This run uses the IHP SG13G2 PDK with a modified .lib file. The gates' delay, capacitance and power values were changed, so the results differ from those of the original IHP SG13G2. The other PDK files (.lef, .gds, wire RC) are unchanged.

File: src/rtl/qsec_countdown_if.sv
// Bus between the game controller and the quarter-second countdown timer.
// Command semantics (no valid/ready pair): ld is a single-cycle command
// qualified only by itself, always accepted at the edge where it is high;
// qsec is a one-cycle strobe; run is a level. All slave outputs are registered
// state or decoded from registered state only.
interface qsec_countdown_if #(
   parameter int SEC_W = 4
);
   logic             qsec;
   logic             ld;
   logic [SEC_W-1:0] sec_in;
   logic             run;
   logic [SEC_W-1:0] time_bits;
   logic             busy;
   logic             done;
   logic             expired;
   logic             flash;
   logic [1:0]       state_dbg;

   modport master (
      output qsec, ld, sec_in, run,
      input  time_bits, busy, done, expired, flash, state_dbg
   );

   modport slave (
      input  qsec, ld, sec_in, run,
      output time_bits, busy, done, expired, flash, state_dbg
   );
endinterface

File: src/rtl/qsec_countdown.sv
// Loadable countdown timer: holds a whole-second budget as a count of
// quarter ticks, decrements on qsec while run is high, pulses done on reaching
// zero and then blinks flash until the next load or reset.
module qsec_countdown #(
   parameter int SEC_W = 4,
   parameter int QW    = 2
) (
   input  logic                    clk,
   input  logic                    Rn,
   qsec_countdown_if.slave         bus
);

   localparam int CW = SEC_W + QW;

   typedef enum logic [1:0] {
      S_IDLE    = 2'd0,
      S_ARMED   = 2'd1,
      S_EXPIRED = 2'd2
   } state_t;

   state_t          state_q, state_d;
   logic [CW-1:0]   cnt_q, cnt_d;
   logic            done_q, done_d;
   logic            flash_q, flash_d;

   // Next-state logic: load beats counting; reset is applied in the register.
   always_comb begin
      state_d = state_q;
      cnt_d   = cnt_q;
      done_d  = 1'b0;
      flash_d = flash_q;
      if (bus.ld) begin
         cnt_d   = {bus.sec_in, {QW{1'b0}}};
         flash_d = 1'b0;
         state_d = (bus.sec_in != '0) ? S_ARMED : S_IDLE;
      end else begin
         case (state_q)
            S_ARMED: begin
               // A qsec seen while paused is simply dropped.
               if (bus.qsec && bus.run) begin
                  cnt_d = cnt_q - CW'(1);
                  if (cnt_q == CW'(1)) begin
                     state_d = S_EXPIRED;
                     done_d  = 1'b1;
                  end
               end
            end
            S_EXPIRED: begin
               // Count is pinned at zero so it can never wrap.
               cnt_d = '0;
               if (bus.qsec) begin
                  flash_d = ~flash_q;
               end
            end
            default: begin
               state_d = state_q;
            end
         endcase
      end
   end

   // State registers with synchronous active-low reset.
   always_ff @(posedge clk) begin
      if (!Rn) begin
         state_q <= S_IDLE;
         cnt_q   <= '0;
         done_q  <= 1'b0;
         flash_q <= 1'b0;
      end else begin
         state_q <= state_d;
         cnt_q   <= cnt_d;
         done_q  <= done_d;
         flash_q <= flash_d;
      end
   end

   // Remaining seconds rounded up: any leftover quarter counts as a second.
   assign bus.time_bits = cnt_q[CW-1:QW] + SEC_W'(|cnt_q[QW-1:0]);
   assign bus.busy      = (state_q == S_ARMED);
   assign bus.expired   = (state_q == S_EXPIRED);
   assign bus.done      = done_q;
   assign bus.flash     = flash_q;
   assign bus.state_dbg = state_q;

endmodule

File: src/flat_wrapper.sv
// flat-port wrapper written by rule: the top's interface ports become plain ports
module qsec_countdown_flat 
#(
   parameter int SEC_W = 4,
   parameter int QW    = 2
)
  (clk, Rn, bus_qsec, bus_ld, bus_sec_in, bus_run, bus_time_bits, bus_busy, bus_done, bus_expired, bus_flash, bus_state_dbg);
  qsec_countdown_if #(.SEC_W(SEC_W)) bus_i ();
  input  logic clk;
  input  logic Rn;
  input wire logic [$bits(bus_i.qsec)-1:0] bus_qsec;
  input wire logic [$bits(bus_i.ld)-1:0] bus_ld;
  input wire logic [$bits(bus_i.sec_in)-1:0] bus_sec_in;
  input wire logic [$bits(bus_i.run)-1:0] bus_run;
  output wire logic [$bits(bus_i.time_bits)-1:0] bus_time_bits;
  output wire logic [$bits(bus_i.busy)-1:0] bus_busy;
  output wire logic [$bits(bus_i.done)-1:0] bus_done;
  output wire logic [$bits(bus_i.expired)-1:0] bus_expired;
  output wire logic [$bits(bus_i.flash)-1:0] bus_flash;
  output wire logic [$bits(bus_i.state_dbg)-1:0] bus_state_dbg;
  assign bus_i.qsec = bus_qsec;
  assign bus_i.ld = bus_ld;
  assign bus_i.sec_in = bus_sec_in;
  assign bus_i.run = bus_run;
  assign bus_time_bits = bus_i.time_bits;
  assign bus_busy = bus_i.busy;
  assign bus_done = bus_i.done;
  assign bus_expired = bus_i.expired;
  assign bus_flash = bus_i.flash;
  assign bus_state_dbg = bus_i.state_dbg;
  qsec_countdown #(.SEC_W(SEC_W), .QW(QW)) u_core (.clk(clk), .Rn(Rn), .bus(bus_i));
endmodule
File: config.mk
export PLATFORM = ihp-sg13g2
export DESIGN_NAME = qsec_countdown_flat
export DESIGN_NICKNAME = d
export VERILOG_FILES = /design/src/rtl/qsec_countdown_if.sv /design/src/rtl/qsec_countdown.sv /design/src/flat_wrapper.sv
export SDC_FILE = /design/constraint.sdc
export NUM_CORES = 1
export LEC_CHECK = 0
export BUFFER_PORTS_ARGS = -buffer_cell sg13g2_buf_1
export CAP_MARGIN = 20
export CELL_PAD_IN_SITES_DETAIL_PLACEMENT = 1
export CELL_PAD_IN_SITES_GLOBAL_PLACEMENT = 2
export CORE_UTILIZATION = 29
export CTS_BUF_LIST = sg13g2_buf_8 sg13g2_buf_16
export DETAILED_ROUTE_END_ITERATION = 8
export LIB_FILES = /design/modified/sg13g2_stdcell_typ_1p20V_25C.lib
export PLACE_DENSITY_LB_ADDON = 0.1
export SYNTH_ARGS = -nofsm -noshare
export SYNTH_HDL_FRONTEND = slang
export SYNTH_SLANG_ARGS = --single-unit
File: constraint.sdc
create_clock -name clk -period 0.8 [get_ports clk]
set_clock_uncertainty 0.05 [all_clocks]
set_input_delay 0.04 -clock clk [delete_from_list [all_inputs] [get_ports clk]]
set_output_delay 0.04 -clock clk [all_outputs]
set_load 0.05 [all_outputs]
File: ihp-sg13g2_excerpts/config.mk
# From ihp-sg13g2/config.mk (excerpt)
# The design's config.mk overrides what is set with ?=.
export DONT_USE_CELLS += \
sg13g2_lgcp_1 \
sg13g2_sighold \
sg13g2_slgcp_1 \
sg13g2_dfrbp_2
export MIN_ROUTING_LAYER    ?= Metal2
export MAX_ROUTING_LAYER    ?= Metal5
File: ihp-sg13g2_excerpts/tech.lef
# From ihp-sg13g2/lef/sg13g2_tech.lef (excerpt)
LAYER Metal1
  TYPE ROUTING ;
  DIRECTION HORIZONTAL ;
  PITCH 0.42 ;
  WIDTH 0.16 ;
END Metal1
LAYER Metal2
  TYPE ROUTING ;
  DIRECTION VERTICAL ;
  PITCH 0.48 ;
  WIDTH 0.20 ;
END Metal2
LAYER Metal3
  TYPE ROUTING ;
  DIRECTION HORIZONTAL ;
  PITCH 0.42 ;
  WIDTH 0.20 ;
END Metal3
LAYER Metal4
  TYPE ROUTING ;
  DIRECTION VERTICAL ;
  PITCH 0.48 ;
  WIDTH 0.20 ;
END Metal4
LAYER Metal5
  TYPE ROUTING ;
  DIRECTION HORIZONTAL ;
  PITCH 0.42 ;
  WIDTH 0.20 ;
END Metal5
# From ihp-sg13g2/lef/sg13g2_stdcell.lef (excerpt)
SITE CoreSite
  CLASS CORE ;
  SIZE 0.48 BY 3.78 ;
END CoreSite
File: ihp-sg13g2_excerpts/setRC.tcl
# From ihp-sg13g2/setRC.tcl (excerpt)
# kohm/um and pF/um, for estimates until the routed wires are extracted.
set_layer_rc -layer Metal2 -resistance 2.53519E-03 -capacitance 1.69121E-04
set_layer_rc -layer Metal3 -resistance 1.54329E-03 -capacitance 1.82832E-04
set_layer_rc -layer Metal4 -resistance 6.31424E-04 -capacitance 1.66454E-04
set_layer_rc -layer Metal5 -resistance 6.84051E-04 -capacitance 8.57431E-05
set_wire_rc -signal -resistance 2.07259E-03 -capacitance 1.73072E-04
set_wire_rc -clock -resistance 2.48603E-03 -capacitance 1.44812E-04
File: ihp-sg13g2_excerpts/modified/cells.lib
/* Modified .lib (not the original IHP SG13G2 values) */
/* An excerpt, not the whole library; the values are the modified ones that the flow read. It holds,
   for a selection of cell families, the type with the most total area after synthesis. It also
   covers part of the worst setup path after layout. Delay tables are given for some arcs of that
   path, cut to the rows and columns near its slews and loads. Where several tables fit an arc's
   edges, the slowest sets its delay; tables that set no delay on this path are left out. Further
   tables are examples, with their first few index points only. Other cells, attributes and tables
   are omitted. */
/* /design/modified/sg13g2_stdcell_typ_1p20V_25C.lib (modified) */
library (sg13g2_stdcell_typ_1p20V_25C) {
  delay_model : table_lookup;
  capacitive_load_unit (1,pf);
  leakage_power_unit : "1pW";
  time_unit : "1ns";
  voltage_unit : "1V";
  nom_voltage : 1.2;
  power_lut_template (POWER_7x7ds1) {
    variable_1 : input_transition_time;
    variable_2 : total_output_net_capacitance;
  }
  lu_table_template (TIMING_DELAY_7x7ds1) {
    variable_1 : input_net_transition;
    variable_2 : total_output_net_capacitance;
  }
  power_lut_template (passive_POWER_7x1ds1) {
    variable_1 : input_transition_time;
  }
  cell (sg13g2_a21o_1) {
    area : 12.7008;
    cell_leakage_power : 64.9014;
    pin (X) {
      direction : "output";
      function : "((A1*A2)+B1)";
      max_capacitance : 0.3;
      timing () {
        related_pin : "A1";
        timing_sense : positive_unate;
        timing_type : combinational;
        when : "!B1";
        cell_fall (TIMING_DELAY_7x7ds1) {
          index_1 ("0.0966, 0.174, 0.3294");
          index_2 ("0.001, 0.0234, 0.039");
          values ( \
            "0.0731484, 0.111738, 0.133269", \
            "0.0852018, 0.124849, 0.146543", \
            "0.102752, 0.144594, 0.166567" \
          );
        }
      }
    }
    pin (A1) {
      direction : "input";
      capacitance : 0.00233712;
    }
    pin (A2) {
      direction : "input";
      capacitance : 0.00241431;
    }
    pin (B1) {
      direction : "input";
      capacitance : 0.0022632;
    }
  }
  cell (sg13g2_and2_2) {
    area : 10.8864;
    pin (X) {
      direction : "output";
      function : "(A*B)";
      max_capacitance : 0.6;
      timing () {
        related_pin : "A";
        timing_sense : positive_unate;
        timing_type : combinational;
        cell_rise (TIMING_DELAY_7x7ds1) {
          index_1 ("0.0186, 0.0966");
          index_2 ("0.001, 0.0468");
          values ( \
            "0.0484276, 0.0943451", \
            "0.0698808, 0.116295" \
          );
        }
      }
    }
    pin (A) {
      direction : "input";
      capacitance : 0.00243709;
    }
    pin (B) {
      direction : "input";
      capacitance : 0.00245109;
    }
  }
  cell (sg13g2_and3_1) {
    area : 12.7008;
    cell_leakage_power : 52.7983;
    pin (X) {
      direction : "output";
      function : "(A*B*C)";
      max_capacitance : 0.3;
    }
    pin (A) {
      direction : "input";
      capacitance : 0.00243429;
    }
    pin (B) {
      direction : "input";
      capacitance : 0.00241383;
    }
    pin (C) {
      direction : "input";
      capacitance : 0.00242158;
    }
  }
  cell (sg13g2_buf_1) {
    area : 7.2576;
    cell_leakage_power : 81.6346;
    pin (X) {
      direction : "output";
      function : "A";
      max_capacitance : 0.3;
      timing () {
        related_pin : "A";
        timing_sense : positive_unate;
        timing_type : combinational;
        cell_rise (TIMING_DELAY_7x7ds1) {
          index_1 ("0.0186, 0.0966");
          index_2 ("0.001, 0.0234");
          values ( \
            "0.0243534, 0.0565044", \
            "0.0406574, 0.0731217" \
          );
        }
      }
    }
    pin (A) {
      direction : "input";
      capacitance : 0.00176544;
    }
  }
  cell (sg13g2_dfrbpq_1) {
    area : 48.9888;
    cell_leakage_power : 367.572;
    pin (Q) {
      direction : "output";
      function : "IQ";
      max_capacitance : 0.3;
    }
    pin (CLK) {
      direction : "input";
      capacitance : 0.00240962;
      internal_power () {
        rise_power (passive_POWER_7x1ds1) {
          index_1 ("0.0186, 0.0966");
          values ( \
            "0.0109363, 0.0105539" \
          );
        }
      }
    }
    pin (D) {
      direction : "input";
      capacitance : 0.00123507;
    }
    pin (RESET_B) {
      direction : "input";
      capacitance : 0.00442539;
    }
    ff (IQ,IQN) {
      clear : "RESET_B'";
      clocked_on : "CLK";
      next_state : "D";
    }
  }
  cell (sg13g2_dfrbpq_2) {
    area : 50.8032;
    pin (Q) {
      direction : "output";
      function : "IQ";
      max_capacitance : 0.6;
      timing () {
        related_pin : "CLK";
        timing_sense : non_unate;
        timing_type : rising_edge;
        cell_rise (TIMING_DELAY_7x7ds1) {
          index_1 ("0.0186, 0.0966");
          index_2 ("0.001, 0.0468");
          values ( \
            "0.103837, 0.148332", \
            "0.127117, 0.171607" \
          );
        }
      }
    }
    pin (CLK) {
      direction : "input";
      capacitance : 0.00241778;
    }
    pin (D) {
      direction : "input";
      capacitance : 0.00123825;
    }
    pin (RESET_B) {
      direction : "input";
      capacitance : 0.00446373;
    }
    ff (IQ,IQN) {
      clear : "RESET_B'";
      clocked_on : "CLK";
      next_state : "D";
    }
  }
  cell (sg13g2_inv_1) {
    area : 5.4432;
    cell_leakage_power : 30.8716;
    pin (Y) {
      direction : "output";
      function : "!(A)";
      max_capacitance : 0.3;
      timing () {
        related_pin : "A";
        timing_sense : negative_unate;
        timing_type : combinational;
        cell_rise (TIMING_DELAY_7x7ds1) {
          index_1 ("0.0186, 0.0966");
          index_2 ("0.001, 0.0234");
          values ( \
            "0.0108993, 0.0449954", \
            "0.0211117, 0.0675109" \
          );
        }
      }
    }
    pin (A) {
      direction : "input";
      capacitance : 0.00246601;
    }
  }
  cell (sg13g2_mux2_1) {
    area : 18.144;
    cell_leakage_power : 157.657;
    pin (X) {
      direction : "output";
      function : "(!S*A0)+(S*A1)";
      max_capacitance : 0.3;
      timing () {
        related_pin : "A0";
        timing_sense : positive_unate;
        timing_type : combinational;
        cell_rise (TIMING_DELAY_7x7ds1) {
          index_1 ("0.0186, 0.0966");
          index_2 ("0.001, 0.0234, 0.039");
          values ( \
            "0.0544337, 0.103091, 0.133675", \
            "0.0789026, 0.127789, 0.15844" \
          );
        }
      }
    }
    pin (A0) {
      direction : "input";
      capacitance : 0.00211322;
    }
    pin (A1) {
      direction : "input";
      capacitance : 0.0021923;
    }
    pin (S) {
      direction : "input";
      capacitance : 0.00383824;
    }
  }
  cell (sg13g2_nand4_1) {
    area : 10.8864;
    cell_leakage_power : 38.4602;
    pin (Y) {
      direction : "output";
      function : "!(A*B*C*D)";
      max_capacitance : 0.3;
      timing () {
        related_pin : "B";
        timing_sense : negative_unate;
        timing_type : combinational;
        cell_fall (TIMING_DELAY_7x7ds1) {
          index_1 ("0.0186, 0.0966");
          index_2 ("0.001, 0.0234");
          values ( \
            "0.0598275, 0.209326", \
            "0.0815678, 0.236229" \
          );
        }
      }
    }
    pin (A) {
      direction : "input";
      capacitance : 0.00295716;
    }
    pin (B) {
      direction : "input";
      capacitance : 0.00310065;
    }
    pin (C) {
      direction : "input";
      capacitance : 0.00311994;
    }
    pin (D) {
      direction : "input";
      capacitance : 0.00308932;
    }
  }
  cell (sg13g2_nor2_1) {
    area : 7.2576;
    cell_leakage_power : 59.7049;
    pin (Y) {
      direction : "output";
      function : "!(A+B)";
      max_capacitance : 0.3;
      internal_power () {
        related_pin : "B";
        rise_power (POWER_7x7ds1) {
          index_1 ("0.0186, 0.0966");
          index_2 ("0.001, 0.0234, 0.039");
          values ( \
            "0.0021685, 0.0025741, 0.00257653", \
            "0.00208752, 0.0023282, 0.00236268" \
          );
        }
      }
    }
    pin (A) {
      direction : "input";
      capacitance : 0.0026758;
    }
    pin (B) {
      direction : "input";
      capacitance : 0.00256877;
    }
  }
  cell (sg13g2_nor2b_2) {
    area : 12.7008;
    pin (Y) {
      direction : "output";
      function : "!(A+!B_N)";
      max_capacitance : 0.6;
      timing () {
        related_pin : "B_N";
        timing_sense : positive_unate;
        timing_type : combinational;
        cell_rise (TIMING_DELAY_7x7ds1) {
          index_1 ("0.0186, 0.0966");
          index_2 ("0.001, 0.0468, 0.078");
          values ( \
            "0.0557757, 0.151927, 0.215684", \
            "0.0827746, 0.17901, 0.242969" \
          );
        }
      }
    }
    pin (A) {
      direction : "input";
      capacitance : 0.00499105;
    }
    pin (B_N) {
      direction : "input";
      capacitance : 0.00235881;
    }
  }
  cell (sg13g2_o21ai_1) {
    area : 9.072;
    cell_leakage_power : 75.984;
    pin (Y) {
      direction : "output";
      function : "!((A1+A2)*B1)";
      max_capacitance : 0.3;
      timing () {
        related_pin : "A1";
        timing_sense : negative_unate;
        timing_type : combinational;
        cell_rise (TIMING_DELAY_7x7ds1) {
          index_1 ("0.0186, 0.0966");
          index_2 ("0.001, 0.0234");
          values ( \
            "0.0528048, 0.176665", \
            "0.0753252, 0.202265" \
          );
        }
      }
    }
    pin (A1) {
      direction : "input";
      capacitance : 0.00337155;
    }
    pin (A2) {
      direction : "input";
      capacitance : 0.0033406;
    }
    pin (B1) {
      direction : "input";
      capacitance : 0.00320963;
    }
  }
  cell (sg13g2_or2_1) {
    area : 9.072;
    cell_leakage_power : 56.2985;
    pin (X) {
      direction : "output";
      function : "(A+B)";
      max_capacitance : 0.3;
      timing () {
        related_pin : "A";
        timing_sense : positive_unate;
        timing_type : combinational;
        cell_rise (TIMING_DELAY_7x7ds1) {
          index_1 ("0.0186, 0.0966");
          index_2 ("0.001, 0.0234");
          values ( \
            "0.032129, 0.0697344", \
            "0.0533123, 0.091216" \
          );
        }
      }
    }
    pin (A) {
      direction : "input";
      capacitance : 0.00182687;
    }
    pin (B) {
      direction : "input";
      capacitance : 0.00169987;
    }
  }
  cell (sg13g2_tiehi) {
    area : 7.2576;
    cell_leakage_power : 31.9364;
    pin (L_HI) {
      direction : "output";
      function : "1";
    }
  }
  cell (sg13g2_xnor2_1) {
    area : 14.5152;
    cell_leakage_power : 79.8545;
    pin (Y) {
      direction : "output";
      function : "!(A^B)";
      max_capacitance : 0.3;
      timing () {
        related_pin : "A";
        timing_sense : non_unate;
        timing_type : combinational;
        cell_rise (TIMING_DELAY_7x7ds1) {
          index_1 ("0.0186, 0.0966, 0.174");
          index_2 ("0.001, 0.0234");
          values ( \
            "0.0369893, 0.126762", \
            "0.0557177, 0.148636", \
            "0.0673521, 0.16753" \
          );
        }
      }
      internal_power () {
        related_pin : "B";
        rise_power (POWER_7x7ds1) {
          index_1 ("0.0186, 0.0966, 0.174");
          index_2 ("0.001, 0.0234");
          values ( \
            "0.00715919, 0.00712944", \
            "0.00685572, 0.00699761", \
            "0.00686075, 0.00701015" \
          );
        }
      }
    }
    pin (A) {
      direction : "input";
      capacitance : 0.00477852;
    }
    pin (B) {
      direction : "input";
      capacitance : 0.00432506;
    }
  }
}
(results with the modified .lib)
[After elaboration in Yosys (flattened, before gate mapping)]
Index checks and enable logic that the tools add are counted.
Word-level totals
  register bits: 10
  logic and storage cells: 39
Operators by class
  add/sub/neg operators: 2
  equality and inequality tests: 5
  multiplexer cells: 9
  bitwise logic cells: 4
  reduce and logical (&&, ||, !) cells: 14
Operators by type and width (count)
  $mux 6: 2
  $pmux 6 s2: 1
  $mux 2: 4
  $reduce_bool 2->1: 4
  $eq 6x1->1 const B: 1
  $reduce_and 2->1: 3
  $sub 6x1->6 const B: 1
  $add 4x1->4: 1
  $not 1->1: 4
  $reduce_bool 4->1: 1
  $reduce_or 2->1: 2
  $reduce_or 4->1: 1
  $ne 3x2->1 const B: 1
  $reduce_and 3->1: 1
  $reduce_bool 3->1: 1
  $eq 2x1->1 const B: 1
  $eq 2x2->1 const B: 1
  $mux 1: 2
  $ne 2x1->1 const B: 1
  $logic_and 1x1->1: 1

[Logic depth before layout (Yosys ltp)]
  word-level depth: 5
  mapped depth: 5

[Worst setup path after synthesis]
No wires, ideal clock.
  kind: register to register
  start: reg u_core.state_q[0] (netlist: u_core.bus.state_dbg[0])
  end: reg u_core.state_q[0] (netlist: u_core.bus.state_dbg[0])
  library setup time: 0.072 ns
  arrival time: 0.707 ns
  data required time: 0.678 ns
  setup slack: -0.029 ns
  cell stages (with the launch flop): 5
  buffers on the path: 0
  cells stage by stage: dfrbpq_1 -> nor2b_2 -> and2_2 -> nand4_1 -> a21o_1
On the way
  longest elaborated chain between the ends: 3
Ends and longest elaborated chain
  from (decl): RTL line qsec_countdown.sv:21  | state_t state_q, state_d;
  from (signal assigned): RTL line qsec_countdown.sv:70  | state_q <= state_d;
  $eq 2x1->1
  net bus_busy: RTL line flat_wrapper.sv:16  | output wire logic [$bits(bus_i.busy)-1:0] bus_busy;
  $reduce_bool 2->1 (no source line)
  $reduce_and 3->1 (no source line)
The timed path passes the listed nets, and every way through them passes these cells.
A chain may end at the register's enable or synchronous reset.

[Worst setup path in the final report]
  start: reg u_core.state_q[0] (netlist: u_core.bus.state_dbg[0])
  end: reg u_core.state_q[0] (netlist: u_core.bus.state_dbg[0])
On the way
  longest elaborated chain between the ends: 3
Ends and longest elaborated chain
  $eq 2x1->1: RTL line qsec_countdown.sv:37  | case (state_q)
  $reduce_bool 2->1 (no source line)
  $reduce_and 3->1 (no source line)
Every way passes these cells.

[Use of the excerpt's cells after synthesis]
Cells by type
  dfrbpq_1: count 10, total area 489.9 sq um
  nor2_1: count 8, total area 58.1 sq um
  xnor2_1: count 4, total area 58.1 sq um
  nand4_1: count 5, total area 54.4 sq um
  a21o_1: count 4, total area 50.8 sq um
  or2_1: count 4, total area 36.3 sq um
  inv_1: count 6, total area 32.7 sq um
  o21ai_1: count 3, total area 27.2 sq um
  and3_1: count 2, total area 25.4 sq um
  nor2b_2: count 2, total area 25.4 sq um
  mux2_1: count 1, total area 18.1 sq um
  buf_1: count 2, total area 14.5 sq um
  and2_2: count 1, total area 10.9 sq um
  tiehi: count 1, total area 7.3 sq um
  other types (14): count 27, total area 266.7 sq um
  total: count 80, total area 1175.7 sq um

[Cell delays on the worst setup path of the routed design]
With extracted wires. A load is pins plus wire; the timer also models wire resistance, so a delay can differ from the table's value at that load.
Launch
  kind: register to register
  launch clock arrival: 0.0581 ns
Arcs
  dfrbpq_2: pins CLK -> Q, transitions rise -> rise, input wire delay 0.0000 ns, slew at the input 0.0132 ns, output load 0.0152 pF, arc delay 0.1160 ns, arrival at the output 0.1741 ns
  nor2b_2: pins B_N -> Y, transitions rise -> rise, input wire delay 0.0000 ns, slew at the input 0.0273 ns, output load 0.0256 pF, arc delay 0.1104 ns, arrival at the output 0.2846 ns
  and2_2: pins A -> X, transitions rise -> rise, input wire delay 0.0002 ns, slew at the input 0.0861 ns, output load 0.0175 pF, arc delay 0.0836 ns, arrival at the output 0.3683 ns
  nand4_1: pins B -> Y, transitions rise -> fall, input wire delay 0.0002 ns, slew at the input 0.0313 ns, output load 0.0115 pF, arc delay 0.1339 ns, arrival at the output 0.5024 ns
  a21o_1: pins A1 -> X, transitions fall -> fall, input wire delay 0.0002 ns, slew at the input 0.1338 ns, output load 0.0027 pF, arc delay 0.0820 ns, arrival at the output 0.5846 ns
At the end point
  arrival time: 0.5846 ns
  data required time: 0.7380 ns
  setup slack: 0.1534 ns

(results with the modified .lib)
==> key figures <==
Setup path
  • R2R Path End: u_core.bus.state_dbg[0]
  • Crit end category: flip-flop
  • CP required: roughly 0.74 ns
  • R2R depth: 4
  • CP arrival: between 0.5 and 0.6 ns
  • Worst Setup Start Kind: flip-flop
  • Worst Path Max Fanout: 6
  • R2r setup slk: between 0.15 and 0.2 ns
  • Worst r2r src: u_core.bus.state_dbg[0]
  • CP Class: reg2reg

Clock network
  • CTS HTree Levels: 1
  • Worst-skew pair later-pin latency: ~0.060 ns
  • Post-CTS Hold Buffers: 0
  • Clock Tree Root: buf_8
  • CTS resizes: 0
  • CTS clock-pin slew for the worst setup and hold paths: 0.01 ns
  • CTS tree: built
  • TritonCTS buffer count: 3
  • Buffer count from post-CTS setup fixing: 0
  • Clk sinks: 10
  • Clk buf depth: 2

Drt
  • WL Metal4: around 5 um
  • Starting DRT DRC Count: 28
  • Vias/cell: around 5.4
  • Vias post-DR: 607
  • Metal3 wire len: between 1000 and 1500 um
  • Wire length on Metal2: roughly 1500 um
  • DRC viols: 0
  • Drt first pass iters: 4
  • Wire per inst: 22.84 um
  • Final WL: roughly 2600 um
  • DRT antenna net count: 0

Global route
  • Initial antenna violation count: 0
  • Congestion Overflow GR: 0
  • Total GRT Usage: 0.04213
  • First-pass GRT wire length: 4392 um
  • Vias in the first global route: approximately 720
  • Largest net degree at the start of global routing: 8

Synth
  • Mapped Area: roughly 1200 sq um
  • Part of the Yosys area used for sequential elements: 0.4167
  • Synth warn: 1
  • Top-count cell post-synth: dfrbpq_1
  • Post-synth top area cell: dfrbpq_1
  • Share of the synthesized area in the top cell type: 0.4167
  • Commonest cells in the netlist: dfrbpq_1 (10), nor2_1 (8), inv_1 (6), nand2_1 (6), nand4_1 (5)
  • Flops & latches, synth: 10
  • Commonest register cell after synthesis: dfrbpq_1
  • Syn Inst Count: 80
  • Syn Area/Cell: 14.70 sq um
  • Distinct cells, synth: 28
  • Synth area leaders: dfrbpq_1 (42%), nor2_1 (4.9%), xnor2_1 (4.9%)

Die
  • Rows: 16
  • Initial Util: 0.3068
  • I/O Pins: 19
  • Tap Cells: 0
  • Die Width: slightly below 100 um
  • Die area: ~9700 sq um
  • Core area: 3832 sq um
  • Die Height: approximately 100 um

STA
  • Final Hold Fails: 0
  • RSZ-0062 raised after global routing: no
  • Setup TNS: 0 ns
  • Slew Limit Fails: 0
  • Max-slew headroom: 0.9467
  • Max Clk Rate: around 1500 MHz
  • Least-Margin Pin Slew: 0.1338 ns
  • Tcrit/Tclk final: 0.8082
  • Final setup viols: 0
  • Min Tclk post-route: roughly 0.65 ns
  • Hold WS: between 0.05 and 0.06 ns
  • Max-fanout violation count: 0
  • Final setup margin: about 0.15 ns

Power
  • VDD IR max: roughly 4300 uV
  • Power Density: ~830 nW/um^2
  • P_leak: 78.87 nW

Worst hold path
  • Hold EP: u_core.cnt_q[3]
  • Hold depth: 3
  • Worst Min Path Start: bus_sec_in[1]
  • Worst Hold Class: in2reg

Final layout
  • # diodes: 0
  • Final #Nets: between 100 and 150
  • Final Util: 0.3802
  • Area delta synth->final: 23.92%
  • Filler instances: roughly 300
  • Fraction of layout instances using a drive strength above 1: 0.07143
  • Fin area: ~1500 sq um

Placement
  • DP HPWL: roughly 2100 um
  • PortBufs: 18
  • Place WS: between 0.1 and 0.15 ns
  • Cell Area, Placed: between 1000 and 1500 sq um
  • Final GP Congestion: approximately 0.45

Job
  • Max Cap Viol: 0

Run status
  • Outcome: finished, final reports clean
## critical path, cell delays in order (launching register included)
cell      delay (ns)
dfrbpq_2        0.12
nor2b_2         0.11
and2_2          0.08
nand4_1         0.13
a21o_1          0.08
## worst max-delay path by stage
stage | startpoint | end | slack (ns)
after floorplan | u_core.bus.state_dbg[0] | u_core.bus.state_dbg[0] | 0.03
after global placement | u_core.bus.state_dbg[0] | u_core.bus.state_dbg[0] | 0.17
after detailed placement | u_core.bus.state_dbg[0] | u_core.bus.state_dbg[0] | 0.15
after CTS | u_core.bus.state_dbg[0] | u_core.bus.state_dbg[0] | 0.14
after global routing | u_core.bus.state_dbg[0] | u_core.bus.done | 0.1
final | u_core.bus.state_dbg[0] | u_core.bus.state_dbg[0] | 0.15
## cells by family after synthesis
| family | after synthesis | share of synthesized area |
|---|---|---|
| simple gates | 41 | 0.3287 |
| other cells | 1 | 0.006173 |
| buf+inv | 8 | 0.04012 |
| mux | 1 | 0.01543 |
| xor+xnor | 6 | 0.07408 |
| flops | 10 | 0.4167 |
| compound gates | 13 | 0.1188 |
## power by group
group	internal, W	switching [W]
clock network	0.000211	0.000136
registers	0.000697	0.0000145
logic	0.0000459	0.000102
total	0.000954	0.000252
## cell usage in the layout, fill, tap and decap left out, drive strengths merged, types with 5 or more instances in the layout
cell type,Yosys,layout
buf,2,24
tiehi,1,10
dfrbpq,10,10
nor2,9,9
inv,6,7
nand2,6,6
nand4,5,5
## flip-flops by register name (all words and copies together) (netlist names)
| name | flops |
|---|---|
| u_core.bus.state_dbg | 2 |
| u_core.bus.done | 1 |
| u_core.bus.flash | 1 |
| u_core.cnt_q | 6 |
## area by class of cell
| type | instances | area, sq um | area share |
|---|---|---|---|
| flip-flops and latches | 10 | 491.7 | 0.3375 |
| tie cells | 10 | 72.58 | 0.04981 |
| clock buffers | 3 | 70.76 | 0.04857 |
| repair buffers | 21 | 152.4 | 0.1046 |
| multi-input cells | 61 | 631.4 | 0.4334 |
| inverters | 6 | 32.66 | 0.02242 |
| clock inverters | 1 | 5.443 | 0.003736 |
## metal layers
metal,GRT usage,part of all wire,up-vias
Metal5,0,0,-
Metal4,0,0.0020,0
Metal3,0.06084,0.40,4
Metal2,0.1145,0.60,267
Metal1,-,-,336
## metrics by stage
step / instances / total power (W)
global placement: 108 / 0.0008643
CTS: 112 / 0.001222
floorplan: 89 / 0.0008199
detailed placement: 108 / 0.0008632
global route: 112 / 0.001264
finish: 112 / 0.001207
Power figures use the tool's default switching activity.
